## config.mk

```make
export PLATFORM = asap7
export DESIGN_NAME = key_event_scanner
export DESIGN_NICKNAME = d
export VERILOG_FILES = /design/src/rtl/key_event_scanner.sv
export SDC_FILE = /design/constraint.sdc
export NUM_CORES = 1
export LEC_CHECK = 0
export BUFFER_PORTS_ARGS = -buffer_cell BUFx2_ASAP7_75t_R
export CORE_MARGIN = 2.5
export CORE_UTILIZATION = 50
export CORNER = TC
export DETAILED_ROUTE_END_ITERATION = 12
export PLACE_DENSITY_LB_ADDON = 0.2
export SLEW_MARGIN = 5
export SYNTH_ARGS = -nofsm -noshare
export SYNTH_HDL_FRONTEND = slang
export SYNTH_SLANG_ARGS = --single-unit
```

## constraint.sdc

```tcl
# times in ps, capacitances in fF
create_clock -name clk -period 500 [get_ports clk]
set_input_delay 125 -clock clk [delete_from_list [all_inputs] [get_ports clk]]
set_output_delay 125 -clock clk [all_outputs]
set_load 5 [all_outputs]
```

## src/rtl/key_event_scanner.sv

```systemverilog
// key_event_scanner: debounces active-low keys and queues press/release events with an IRQ
//   clk        system clock
//   rst_sync   synchronous reset, active-high
//   key_raw    asynchronous raw keys, 0 = pressed
//   key_level  debounced key level, 1 = pressed
//   evt_pop    pop FIFO head strobe
//   evt_data   head event {valid, press, 2'b00, key index}, 0 when empty
//   evt_count  entries held
//   overflow   sticky event-lost flag
//   ovf_clear  clears overflow
//   irq_en     interrupt enable
//   irq        registered irq_en & (evt_count != 0)
module key_event_scanner #(
    parameter int KEY_NUM         = 4,
    parameter int DEBOUNCE_CYCLES = 20000,
    parameter int FIFO_DEPTH      = 8
) (
    input  logic                              clk,
    input  logic                              rst_sync,
    input  logic [KEY_NUM-1:0]                key_raw,
    output logic [KEY_NUM-1:0]                key_level,
    input  logic                              evt_pop,
    output logic [7:0]                        evt_data,
    output logic [$clog2(FIFO_DEPTH+1)-1:0]   evt_count,
    output logic                              overflow,
    input  logic                              ovf_clear,
    input  logic                              irq_en,
    output logic                              irq
);
    localparam int CW = $clog2(DEBOUNCE_CYCLES);
    localparam int AW = $clog2(FIFO_DEPTH);
    localparam int NW = $clog2(FIFO_DEPTH + 1);

    logic [KEY_NUM-1:0] sync1, sync2, s, accept, pend, ptype, grant;
    logic [CW-1:0]      cnt [KEY_NUM];
    logic [3:0]         sel;
    logic [7:0]         mem [FIFO_DEPTH];
    logic [AW-1:0]      wr_ptr, rd_ptr;
    logic               do_push, do_pop, lost;

    assign s = ~sync2;
    // lowest set pending bit, isolated as a one-hot grant
    assign grant   = pend & (~pend + KEY_NUM'(1));
    assign do_pop  = evt_pop && evt_count != 0;
    assign do_push = |pend && (evt_count != NW'(FIFO_DEPTH) || do_pop);
    // a pending event is lost if the FIFO refuses it, or if a new transition
    // lands on a key whose previous event is not being pushed this cycle
    assign lost     = (|pend && !do_push) || |(accept & pend & ~grant);
    assign evt_data = evt_count != 0 ? mem[rd_ptr] : 8'h00;

    always_comb begin
        sel = 4'd0;
        for (int k = 0; k < KEY_NUM; k++) begin
            accept[k] = s[k] != key_level[k] && cnt[k] == CW'(DEBOUNCE_CYCLES - 1);
            if (grant[k]) sel = 4'(k);
        end
    end

    always_ff @(posedge clk) begin
        if (rst_sync) begin
            sync1     <= '1;
            sync2     <= '1;
            key_level <= '0;
            pend      <= '0;
            ptype     <= '0;
            wr_ptr    <= '0;
            rd_ptr    <= '0;
            evt_count <= '0;
            overflow  <= 1'b0;
            irq       <= 1'b0;
            for (int k = 0; k < KEY_NUM; k++) cnt[k] <= '0;
        end else begin
            sync1 <= key_raw;
            sync2 <= sync1;
            for (int k = 0; k < KEY_NUM; k++) begin
                if (s[k] == key_level[k]) cnt[k] <= '0;
                else if (accept[k]) begin
                    key_level[k] <= s[k];
                    cnt[k]       <= '0;
                end else cnt[k] <= cnt[k] + CW'(1);
            end
            pend      <= (pend & ~grant) | accept;
            ptype     <= (ptype & ~accept) | (s & accept);
            wr_ptr    <= wr_ptr + AW'(do_push);
            rd_ptr    <= rd_ptr + AW'(do_pop);
            evt_count <= evt_count + NW'(do_push) - NW'(do_pop);
            overflow  <= lost || (overflow && !ovf_clear);
            irq       <= irq_en && evt_count != 0;
        end
    end

    always_ff @(posedge clk) begin
        if (do_push) mem[wr_ptr] <= {1'b1, |(ptype & grant), 2'b00, sel};
    end
endmodule

```

After elaboration in Yosys (flattened, before gate mapping) --
Memory sizes are Yosys's and may differ from the RTL's. A register that Yosys moved wholly into a read port is not among the register bits. Index checks and enable logic that the tools add are counted.
Storage, ports and cells: word-level logic and storage cells 153, bits in writable memories 100, memories 2, output and inout bits 18, bits in registers 32
Memory list:
- cnt | depth 4, width 15, rd ports 4, clocked after Yosys merged registers in 0, wr ports 4, line 35 | logic [CW-1:0] cnt [KEY_NUM];
- mem | depth 8, width 5, rd ports 1, clocked after Yosys merged registers in 1, wr ports 1, line 37 | logic [7:0] mem [FIFO_DEPTH];
Cells by class: $add $sub $neg 9, eq/ne operators 13, reductions and logical operators 22, multiplexer cells 65, bitwise gates (word level) 29
Operator list (number):
- $mux 15 | 12
- $add 15x1->15 const B | 4
- $eq 15x15->1 const B | 4
- $mux 1 | 49
- $and 4x4->4 | 7
- $not 4->4 | 4
- $or 1x1->1 | 12
- $reduce_or 4->1 | 3
- $logic_and 1x1->1 | 9
- $mux 4 | 2
- $mux 8 | 1
- $or 4x4->4 | 2
- $reduce_and 2->1 | 4
- $add 3x1->3 | 2
- $add 4x1->4 | 1
- $add 4x1->4 const B | 1
- $eq 1x1->1 | 4
- $ne 1x1->1 | 4
- $ne 4x4->1 const B | 1
- $not 1->1 | 4
- $reduce_bool 4->1 | 1
- $sub 4x1->4 | 1
- $logic_or 1x1->1 | 3
- $mux 3 | 1
- $logic_not 1->1 | 2

Logic depth before layout (Yosys ltp) --
Gate-level depths: netlist (run 1).
depth in word-level cells 9, depth in mapped cells 10, mapped depth without buffers 9

Worst setup path before layout (run 1) --
OpenSTA, ideal clock, no wires.
path type input to register, start point input evt_pop, end point register evt_count[2], path buffers 0, arrival 373.7 ps, setup time 17.7 ps, setup slack 108.6 ps, stages 9, data required time 482.3 ps, cell sequence INVx1 > AND5x1 > OR3x1 > NAND2x1 > AND2x2 > FAx1 > XNOR2x2 > XNOR2x2 > AND2x2
On the way: longest elaborated chain between the ends 5
RTL lines:
- from (decl) | line 22 | input logic evt_pop,
- $logic_and 1x1->1 (*) | line 44 | assign do_pop = evt_pop && evt_count != 0;
- $logic_or 1x1->1 | line 45 | assign do_push = |pend && (evt_count != NW'(FIFO_DEPTH) || do_pop);
- $logic_and 1x1->1 | line 45
- $add 4x1->4 | line 86 | evt_count <= evt_count + NW'(do_push) - NW'(do_pop);
- $sub 4x1->4 (*) | line 86
- to (signal assigned) | line 86
- to (decl) | line 24 | output logic [$clog2(FIFO_DEPTH+1)-1:0] evt_count,
Every way passes the cells marked *; elsewhere a longest branch is shown, timed or not. A chain may end at the register's enable or synchronous reset.

==> impl_metrics.ini, run 1 <==
[status]
status = complete, no violations

[synth]
synthDistinctLibCells = 30
syn_inst = 573
async_flop_share_pct = 0
ys.flop_type = DFFHQNx1
syn_area_per_cell_sq_um = 0.1319
ys_seq_area_share_pct = 44.36
syn-cell-area_sq_um = 75.60
synth_seq_cells = 115
ys_warn_count = 1

[global_route]
gr-total-overflow = 0
grt_max_degree = 24
grt_pass1_wl_um = 1910
busiest_layer = M2
grt_use_m3_pct = 8.631
use_m2_pct = 10.58
grt_use_total_pct = 4.715
grt_pass1_vias = 4284
use_m4_pct = 2.107

[place]
routabilityCongestion = 0.5249
portBuffers = 22
dpl.cell_count = 658
hpwl_um = 810.7

[floorplanning]
dieArea_sq_um = 299.2
rows = 44
die_height_um = 17.30
die-width_um = 17.30
core_sq_um = 145.6
initial_core_util_pct = 51.91
io_pins = 27

[finish]
multi_input_area_sq_um = 37.67
layout-drive-gt1-share_pct = 28.90
area_growth_pct = 11.11
register_area_sq_um = 33.53
nets = 599
fill_cells = 744
diodes = 0
layout.cells.non_filler = 690

[clock_tree]
cts.clk_slew.worst_paths_ps = 13
cts-resized-gates = 0
cts_buffer_depth = 2
ctsHoldBuffers = 0
postCtsSetupBuffers = 0
cts_root_buffer = BUFx4
h-tree-depth = 4
insertion_delay_ps = 83
numCtsBuffers = 17
cts.sinks = 115
tritoncts = built

[sta]
fin_crit_sh_pct = 96.37
max_slew_margin_pct = 48.46
tightestPinTransition_ps = 164.9
finalSetupTns_ps = 0
fin_skew_ps = 5.252
finalCriticalPeriod_ps = 481.9
hold_violations = 0
slew_viol_final = 0
rsz0062_at_grt = no
finalSetupViolations = 0
fmax_mhz = 2075

[setup_path]
reg2reg_slack_ps = 146
critPathMaxFanout = 21
regToRegEndpoint = evt_count[2]$_SDFF_PP0_
end_kind = output pin
r2r_cells = 8
required_ps = 375
cp.arrival_ps = 357
timing.rr.start = pend[0]$_SDFF_PP0_
path_class = flip-flop to output pin
start_kind = flip-flop

[power]
power.density_mw_per_mm2 = 8918
fin_total_pwr_uw = 749.1
leakage_nw = 79.59
vdd_drop_max_v = 0.002875

[detailed_routing]
wl_per_cell_um = 1.643
drt_iter0_markers = 143
vias = 4660
drtAntennaViolNets = 0
drc = 0
dr.pass1.iters = 4
viasPerCell = 6.754
routed_wl_um = 1134

[job]
max-cap-violations = 0

[hold_path]
hold_depth = 1
hp-class = flip-flop to flip-flop
min_to = sync2[1]$_SDFF_PP1_
hp-start = sync1[1]$_SDFF_PP1_
## cells in the final DEF, fill, tap and decap left out
master,n
AND2x2,25
AND2x4,1
AND3x1,59
AND4x1,6
AND5x1,2
AO21x1,12
AO221x1,1
AOI21x1,2
BUFx10,19
BUFx2,23
BUFx24,3
BUFx3,1
BUFx4,1
BUFx4f,6
DFFHQNx1,115
FAx1,1
INVx1,49
INVx3,2
NAND2x1,84
NOR2x1,16
OA211x2,18
OA21x2,27
OA221x2,1
OA22x2,1
OA31x2,1
OAI21x1,11
OAI22x1,1
OR2x2,22
OR3x1,28
OR4x1,21
OR5x1,16
TIELOx1,4
XNOR2x2,10
XOR2x2,13
## synth_stat cells (2+ instances only)
cell	n	area [sq um]
AND2x2	25	2.187
AND3x1	59	5.161
AND4x1	6	0.6124
AND5x1	2	0.2333
AO21x1	12	1.050
AOI21x1	2	0.2333
BUFx2	27	1.968
DFFHQNx1	115	33.53
INVx1	49	2.143
NAND2x1	84	7.348
NOR2x1	16	1.400
OA211x2	18	2.100
OA21x2	27	2.756
OAI21x1	11	1.283
OR2x2	22	1.925
OR3x1	28	2.449
OR4x1	21	2.143
OR5x1	16	1.866
XNOR2x2	10	1.604
XOR2x2	13	2.085
## stage by stage
stage / hold WS [ps] / worst slack [ps] / area (sq um) / utilization [%]
detailed placement: 46.29 / 72.91 / 77.78 / 53.41
global route: 45.01 / 1.745 / 84.00 / 57.68
CTS: 43.93 / 14.61 / 84.00 / 57.68
floorplan: 45.68 / 108.6 / 75.73 / -
global placement: 45.74 / 77.55 / 77.78 / 53.41
finish: 42.97 / 18.14 / 84.00 / 57.68
## per-layer routing
layer	up-vias	wire length [um]
M1	1972	-
M2	2510	505
M3	136	525
M4	42	72
M5	0	30
M6	0	0
M7	-	0
## kinds of logic after synthesis
kind of cell	share of synthesized area, %
flops	44.36
compound gates	10.99
other cells	0.05786
simple gates	33.69
fa+ha+maj	0.2700
buf+inv	5.747
xor+xnor	4.879
## power breakdown
group | internal (mW) | switching (mW)
Sequential | 0.286 | 0.0146
Combinational | 0.0419 | 0.0442
Clock | 0.249 | 0.113
## registers in the layout, indices dropped and copies added, names as in the netlist
signal / count
rd_ptr: 3
cnt: 60
wr_ptr: 3
pend: 4
mem: 24
ptype: 3
overflow: 1
sync1: 4
evt_count: 4
irq: 1
sync2: 4
key_level: 4
## worst max-delay path, stage by stage, from the launching register on
cell	delay [ps]
DFFHQNx1	119
INVx1	26
OA211x2	45
AO21x1	23
OA211x2	31
BUFx2	28
## how the worst max path moves through the flow
stage | startpoint | endpoint | slack, ps | cells past startpoint
after detailed placement | evt_pop | evt_count[2]$_SDFF_PP0_ | 73 | 10
after global placement | evt_pop | evt_count[2]$_SDFF_PP0_ | 78 | 10
after global routing | rd_ptr[0]$_SDFF_PP0_ | evt_data[0] | 2 | 5
final | rd_ptr[0]$_SDFF_PP0_ | evt_data[1] | 18 | 5
after floorplan | evt_pop | evt_count[2]$_SDFF_PP0_ | 109 | 9
after CTS | rd_ptr[0]$_SDFF_PP0_ | evt_data[1] | 15 | 5
## final cells by class
cell class | count | share of cell area [%]
repair buffers | 23 | 2.014
tie cells | 4 | 0.2083
flip-flops and latches | 115 | 39.92
inverters | 49 | 2.552
clock inverters | 2 | 0.1736
well taps | 88 | 3.055
clock buffers | 30 | 7.221
multi-input cells | 379 | 44.85
(Power assumes the default switching activity.)
==> run 2, diff against run 1 <==
--- a/config.mk
+++ b/config.mk
@@ -7,7 +7,7 @@
 export LEC_CHECK = 0
 export BUFFER_PORTS_ARGS = -buffer_cell BUFx2_ASAP7_75t_R
 export CORE_MARGIN = 2.5
-export CORE_UTILIZATION = 50
+export CORE_UTILIZATION = 40
 export CORNER = TC
 export DETAILED_ROUTE_END_ITERATION = 12
 export PLACE_DENSITY_LB_ADDON = 0.2
==> run 2 against run 1 <==
Effect of this change:
- register-to-register slack better by 2 ps
- via count fell by 1.4%
- highest routed layer unchanged
- sequential power is essentially flat
- count of clock-buffer cells in the layout fell by 2
- critical path type unchanged
- clock skew is 3.7 ps higher
- setup slack hardly changed
- core utilization shrank 12 points
- worst hold slack improved by 2.9 ps
==> impl_metrics.ini, run 2 (synthesized netlist as in run 1, its figures left out) <==
[place]
routabilityCongestion = 0.5238
portBuffers = 22
hpwl_um = 831.7

[finish]
final_common_cell = DFFHQNx1
largest_register = cnt
area_growth_pct = 12.44
top_regs = cnt x60, mem x24
fill_cells = 905
largest_reg_flops = 60
layout-drive-gt1-share_pct = 29.07
nets = 599
diodes = 0
multi_input_area_sq_um = 37.67
final_cell_mix = DFFHQNx1, NAND2x1, AND3x1
register_area_sq_um = 33.55
postLayoutCoreUtil_pct = 46.09

[clock_tree]
cts.sinks = 115
insertion_delay_ps = 87
h-tree-depth = 4
tritoncts = built
cts_buffer_depth = 2
cts.clk_slew.worst_paths_ps = 15
cts_root_buffer = BUFx4
numCtsBuffers = 17

[setup_path]
required_ps = 375
cp.arrival_ps = 357
worstSetupEndpoint = evt_data[0]
regToRegEndpoint = evt_count[2]$_SDFF_PP0_
timing.rr.start = pend[0]$_SDFF_PP0_
r2r_cells = 8
crit_start = rd_ptr[1]$_SDFF_PP0_
critPathMaxFanout = 15
reg2reg_slack_ps = 148
start_kind = flip-flop
end_kind = output pin
path_class = flip-flop to output pin

[floorplanning]
die-width_um = 18.75
core_sq_um = 184.4
io_pins = 27
initial_core_util_pct = 40.99
die_height_um = 18.75
dieArea_sq_um = 351.5
rows = 50

[global_route]
grt_pass1_wl_um = 1993
grt_pass1_vias = 4450
gr-total-overflow = 0
grt_max_degree = 24
grt_use_total_pct = 4.329

[sta]
slew_viol_final = 0
hold_violations = 0
fin_skew_ps = 8.920
finalCriticalPeriod_ps = 481.8
tightestPinTransition_ps = 111.7
max_slew_margin_pct = 65.11
finalSetupTns_ps = 0
fmax_mhz = 2075
finalSetupViolations = 0
fin_crit_sh_pct = 96.37
rsz0062_at_grt = no

[detailed_routing]
wl_m3_um = 552
viasPerCell = 6.547
drc = 0
dr.pass1.iters = 2
vias = 4596
routed_wl_um = 1175
wl_per_cell_um = 1.674
wl_m2_um = 523
wl_m4_um = 69
drtAntennaViolNets = 0
drt_iter0_markers = 156

[power]
vdd_drop_max_v = 0.003044
leakage_nw = 80.84
power.density_mw_per_mm2 = 9247

[status]
status = complete, no violations

[hold_path]
hp-class = flip-flop to flip-flop

[job]
max-cap-violations = 0
run 2: cell types whose count changed in the layout (fill, tap and decap cells not counted):
cell / before / now
BUFx4f: 6 / 2
BUFx24: 3 / 5
INVx3: 2 / 1
DFFHQNx2: 0 / 1
INVx5: 0 / 3
DFFHQNx1: 115 / 114
run 2: area by class of cell:
cell class	count	share of cell area, %
clock buffer	28	7.616
clock inverter	4	0.4460
inverter	49	2.521
multi-input combinational	379	44.32
sequential	115	39.47
tap	100	3.431
tie	4	0.2058
timing repair buffer	23	1.990
run 2: critical path, cell delays in order, from the launching register on:
cell and delay [ps]:
DFFHQNx1 97, INVx1 32, OA211x2 47, OR3x1 28
OA211x2 35, BUFx2 28
run 2: what timing repair did:
action / CTS / global route
endpoints found under the setup margin: 0 / 2
endpoints found under the hold margin: 0 / 0
hold buffers: 0 / 0
setup buffers: 0 / 0
resized for setup: 0 / 1
run 2: worst min path at each step:
| stage | slack [ps] | startpoint | to | depth (start not counted) |
|---|---|---|---|---|
| final | 46 | sync1[3]$_SDFF_PP1_ | sync2[3]$_SDFF_PP1_ | 1 |
| after global routing | 47 | sync1[3]$_SDFF_PP1_ | sync2[3]$_SDFF_PP1_ | 1 |
| after CTS | 46 | sync1[0]$_SDFF_PP1_ | sync2[0]$_SDFF_PP1_ | 1 |
| after detailed placement | 46 | sync1[0]$_SDFF_PP1_ | sync2[0]$_SDFF_PP1_ | 1 |
| after global placement | 46 | sync1[0]$_SDFF_PP1_ | sync2[0]$_SDFF_PP1_ | 1 |
| after floorplan | 46 | sync1[0]$_SDFF_PP1_ | sync2[0]$_SDFF_PP1_ | 1 |
run 2: report_power, final:
| part | switching, mW | internal [mW] | leakage (nW) |
|---|---|---|---|
| Sequential | 0.0147 | 0.286 | 25.3 |
| Combinational | 0.0438 | 0.0415 | 45.2 |
| Clock | 0.122 | 0.278 | 10.3 |
| Total | 0.181 | 0.605 | 80.8 |
run 2: per-layer routing:
layer  track usage, %  up-vias  share of wire [%]
M3              7.876      126                 47
M7                  0        -                  0
M1                  -     1972                  -
M2              9.747     2469                 45
M5              1.485        0                2.4
M6                  0        0                  0
M4              2.129       29                5.9
run 2: metrics by stage:
| step | cell area [sq um] | hold slack, ps | setup WS (ps) | std cells | power [mW] |
|---|---|---|---|---|---|
| 2_1_floorplan | 75.73 | 45.68 | 108.6 | 576 | 0.3808 |
| 3_3_place_gp | 78.13 | 46.01 | 76.73 | 670 | 0.3945 |
| 3_5_place_dp | 78.13 | 45.99 | 71.59 | 670 | 0.3951 |
| 4_1_cts | 84.99 | 45.93 | 12.70 | 702 | 0.7914 |
| 5_1_grt | 85.00 | 47.17 | 2.388 | 702 | 0.8067 |
| 6_report | 85.00 | 45.89 | 18.17 | 702 | 0.7860 |
==> run 3, diff against run 2 <==
==> constraint.sdc (replaced) <==
# times in ps, capacitances in fF
create_clock -name clk -period 390 [get_ports clk]
set_input_delay 97.5 -clock clk [delete_from_list [all_inputs] [get_ports clk]]
set_output_delay 97.5 -clock clk [all_outputs]
set_load 5 [all_outputs]
==> run 3 against run 2 <==
Effect of this change:
- the run now ends with negative setup slack unresolved
- total power grew 19%
- global-route usage rose by 0.072 points
- first-iteration DRC count down 37%
- clock skew decreased by 0.14 ps
- design area grew 0.10%
- count of clock-buffer cells in the layout decreased by 1
==> impl_metrics.ini, run 3 (synthesized netlist as in run 1, its figures left out) <==
[sta]
fmax_mhz = 2458
max_slew_margin_pct = 72.61
hold_violations = 0
setup_ws_ps = -16.90
finalSetupTns_ps = -47.34
rsz0062_at_grt = yes
fin_crit_sh_pct = 104.3
tightestPinTransition_ps = 87.65
fin_skew_ps = 8.784
finalCriticalPeriod_ps = 406.9
slew_viol_final = 0
finalSetupViolations = 3

[power]
fin_total_pwr_uw = 933.9
power.density_mw_per_mm2 = 10980
vdd_drop_max_v = 0.003268
leakage_nw = 81.40

[setup_path]
required_ps = 293
cp.arrival_ps = 309
timing.rr.start = cnt[1][0]$_SDFF_PN0_
start_kind = flip-flop
critPathMaxFanout = 17
regToRegEndpoint = cnt[1][13]$_SDFF_PN0_
end_kind = output pin
reg2reg_slack_ps = 54
path_class = flip-flop to output pin
r2r_cells = 5

[clock_tree]
tritoncts = built
h-tree-depth = 4
numCtsBuffers = 17
cts_root_buffer = BUFx4
cts_buffer_depth = 2
cts.sinks = 115
cts.clk_slew.worst_paths_ps = 14
insertion_delay_ps = 86
ctsHoldBuffers = 0

[finish]
layout-drive-gt1-share_pct = 30.29
fill_cells = 910
final_common_cell = DFFHQNx1
nets = 612
diodes = 0
top_regs = cnt x60, mem x24
area_growth_pct = 12.56
final_area_sq_um = 85.09
layout.cells.non_filler = 714
largest_reg_flops = 60
largest_register = cnt
final_cell_mix = DFFHQNx1, NAND2x1, AND3x1

[floorplanning]
die_height_um = 18.75
die-width_um = 18.75
dieArea_sq_um = 351.5
rows = 50
core_sq_um = 184.4
io_pins = 27
initial_core_util_pct = 40.99

[status]
violations = negative setup slack
status = complete, but fails checks

[detailed_routing]
drc = 0
routed_wl_um = 1202
drtAntennaViolNets = 0
wl_per_cell_um = 1.683
drt_iter0_markers = 98
viasPerCell = 6.529
vias = 4662
dr.pass1.iters = 3

[global_route]
grt_pass1_vias = 4523
gr-total-overflow = 0
grt_max_degree = 24
grt_use_total_pct = 4.401
grt_pass1_wl_um = 2039

[hold_path]
hold_depth = 2
hp-class = input port to flip-flop
hp-start = irq_en
min_to = irq$_SDFF_PP0_

[place]
place_area_sq_um = 78.89
dpl.cell_count = 678
portBuffers = 22
routabilityCongestion = 0.5238
hpwl_um = 870.5

[job]
max-cap-violations = 0
run 3: cell count changes in the layout (fill, tap and decap cells not counted), sizes merged:
cell	before	now
BUF	51	63
run 3: final cells by class:
type	count	area, sq um	share of cell area [%]
timing repair buffer	36	3.076	3.615
multi-input combinational	379	37.67	44.28
clock inverter	4	0.3208	0.3770
inverter	49	2.143	2.519
sequential	115	33.53	39.41
tap	100	2.916	3.427
tie	4	0.1750	0.2056
clock buffer	27	5.249	6.169
run 3: how the worst max path moves through the flow:
| stage | start | endpoint | slack [ps] | cells past startpoint |
|---|---|---|---|---|
| final | rd_ptr[0]$_SDFF_PP0_ | evt_data[6] | -17 | 7 |
| after global placement | evt_pop | evt_count[2]$_SDFF_PP0_ | 33 | 10 |
| after CTS | rd_ptr[0]$_SDFF_PP0_ | evt_data[6] | -16 | 7 |
| after global routing | rd_ptr[0]$_SDFF_PP0_ | evt_data[6] | -30 | 7 |
| after floorplan | evt_pop | evt_count[2]$_SDFF_PP0_ | 26 | 9 |
| after detailed placement | evt_pop | evt_count[2]$_SDFF_PP0_ | 30 | 10 |
run 3: through the flow:
stage	hold slack (ps)	utilization (%)	setup WS (ps)
2_1_floorplan	45.68	-	26.09
3_3_place_gp	45.90	42.77	33.43
3_5_place_dp	46.46	42.77	29.65
4_1_cts	29.15	46.09	-16.10
5_1_grt	25.49	46.13	-30.18
6_report	29.18	46.13	-16.90
run 3: critical path, cell delays in order, from the launching register on:
cell	delay (ps)
DFFHQNx1	58
BUFx6f	28
BUFx3	23
NAND2x1	8
OA211x2	35
OR3x1	29
AND3x1	17
BUFx3	23
run 3: power breakdown:
part	internal (mW)	total, mW	switching [mW]
Sequential	0.366	0.375	0.00899
Clock	0.279	0.424	0.145
Combinational	0.0658	0.135	0.0688
Total	0.711	0.934	0.223
run 3: what timing repair did:
item                                    4_1_cts  5_1_grt
endpoints found under the setup margin        3        3
setup buffers                                 4        1
endpoints found under the hold margin         0        0
gates resized for setup                       8        0
run 3: per-layer routing:
layer	global-route usage, %	vias to the layer above	routed length [um]
M1	-	1997	-
M2	9.731	2517	534
M3	8.449	120	571
M4	1.860	28	67
M5	1.427	0	28
M6	0	0	0
M7	0	-	0
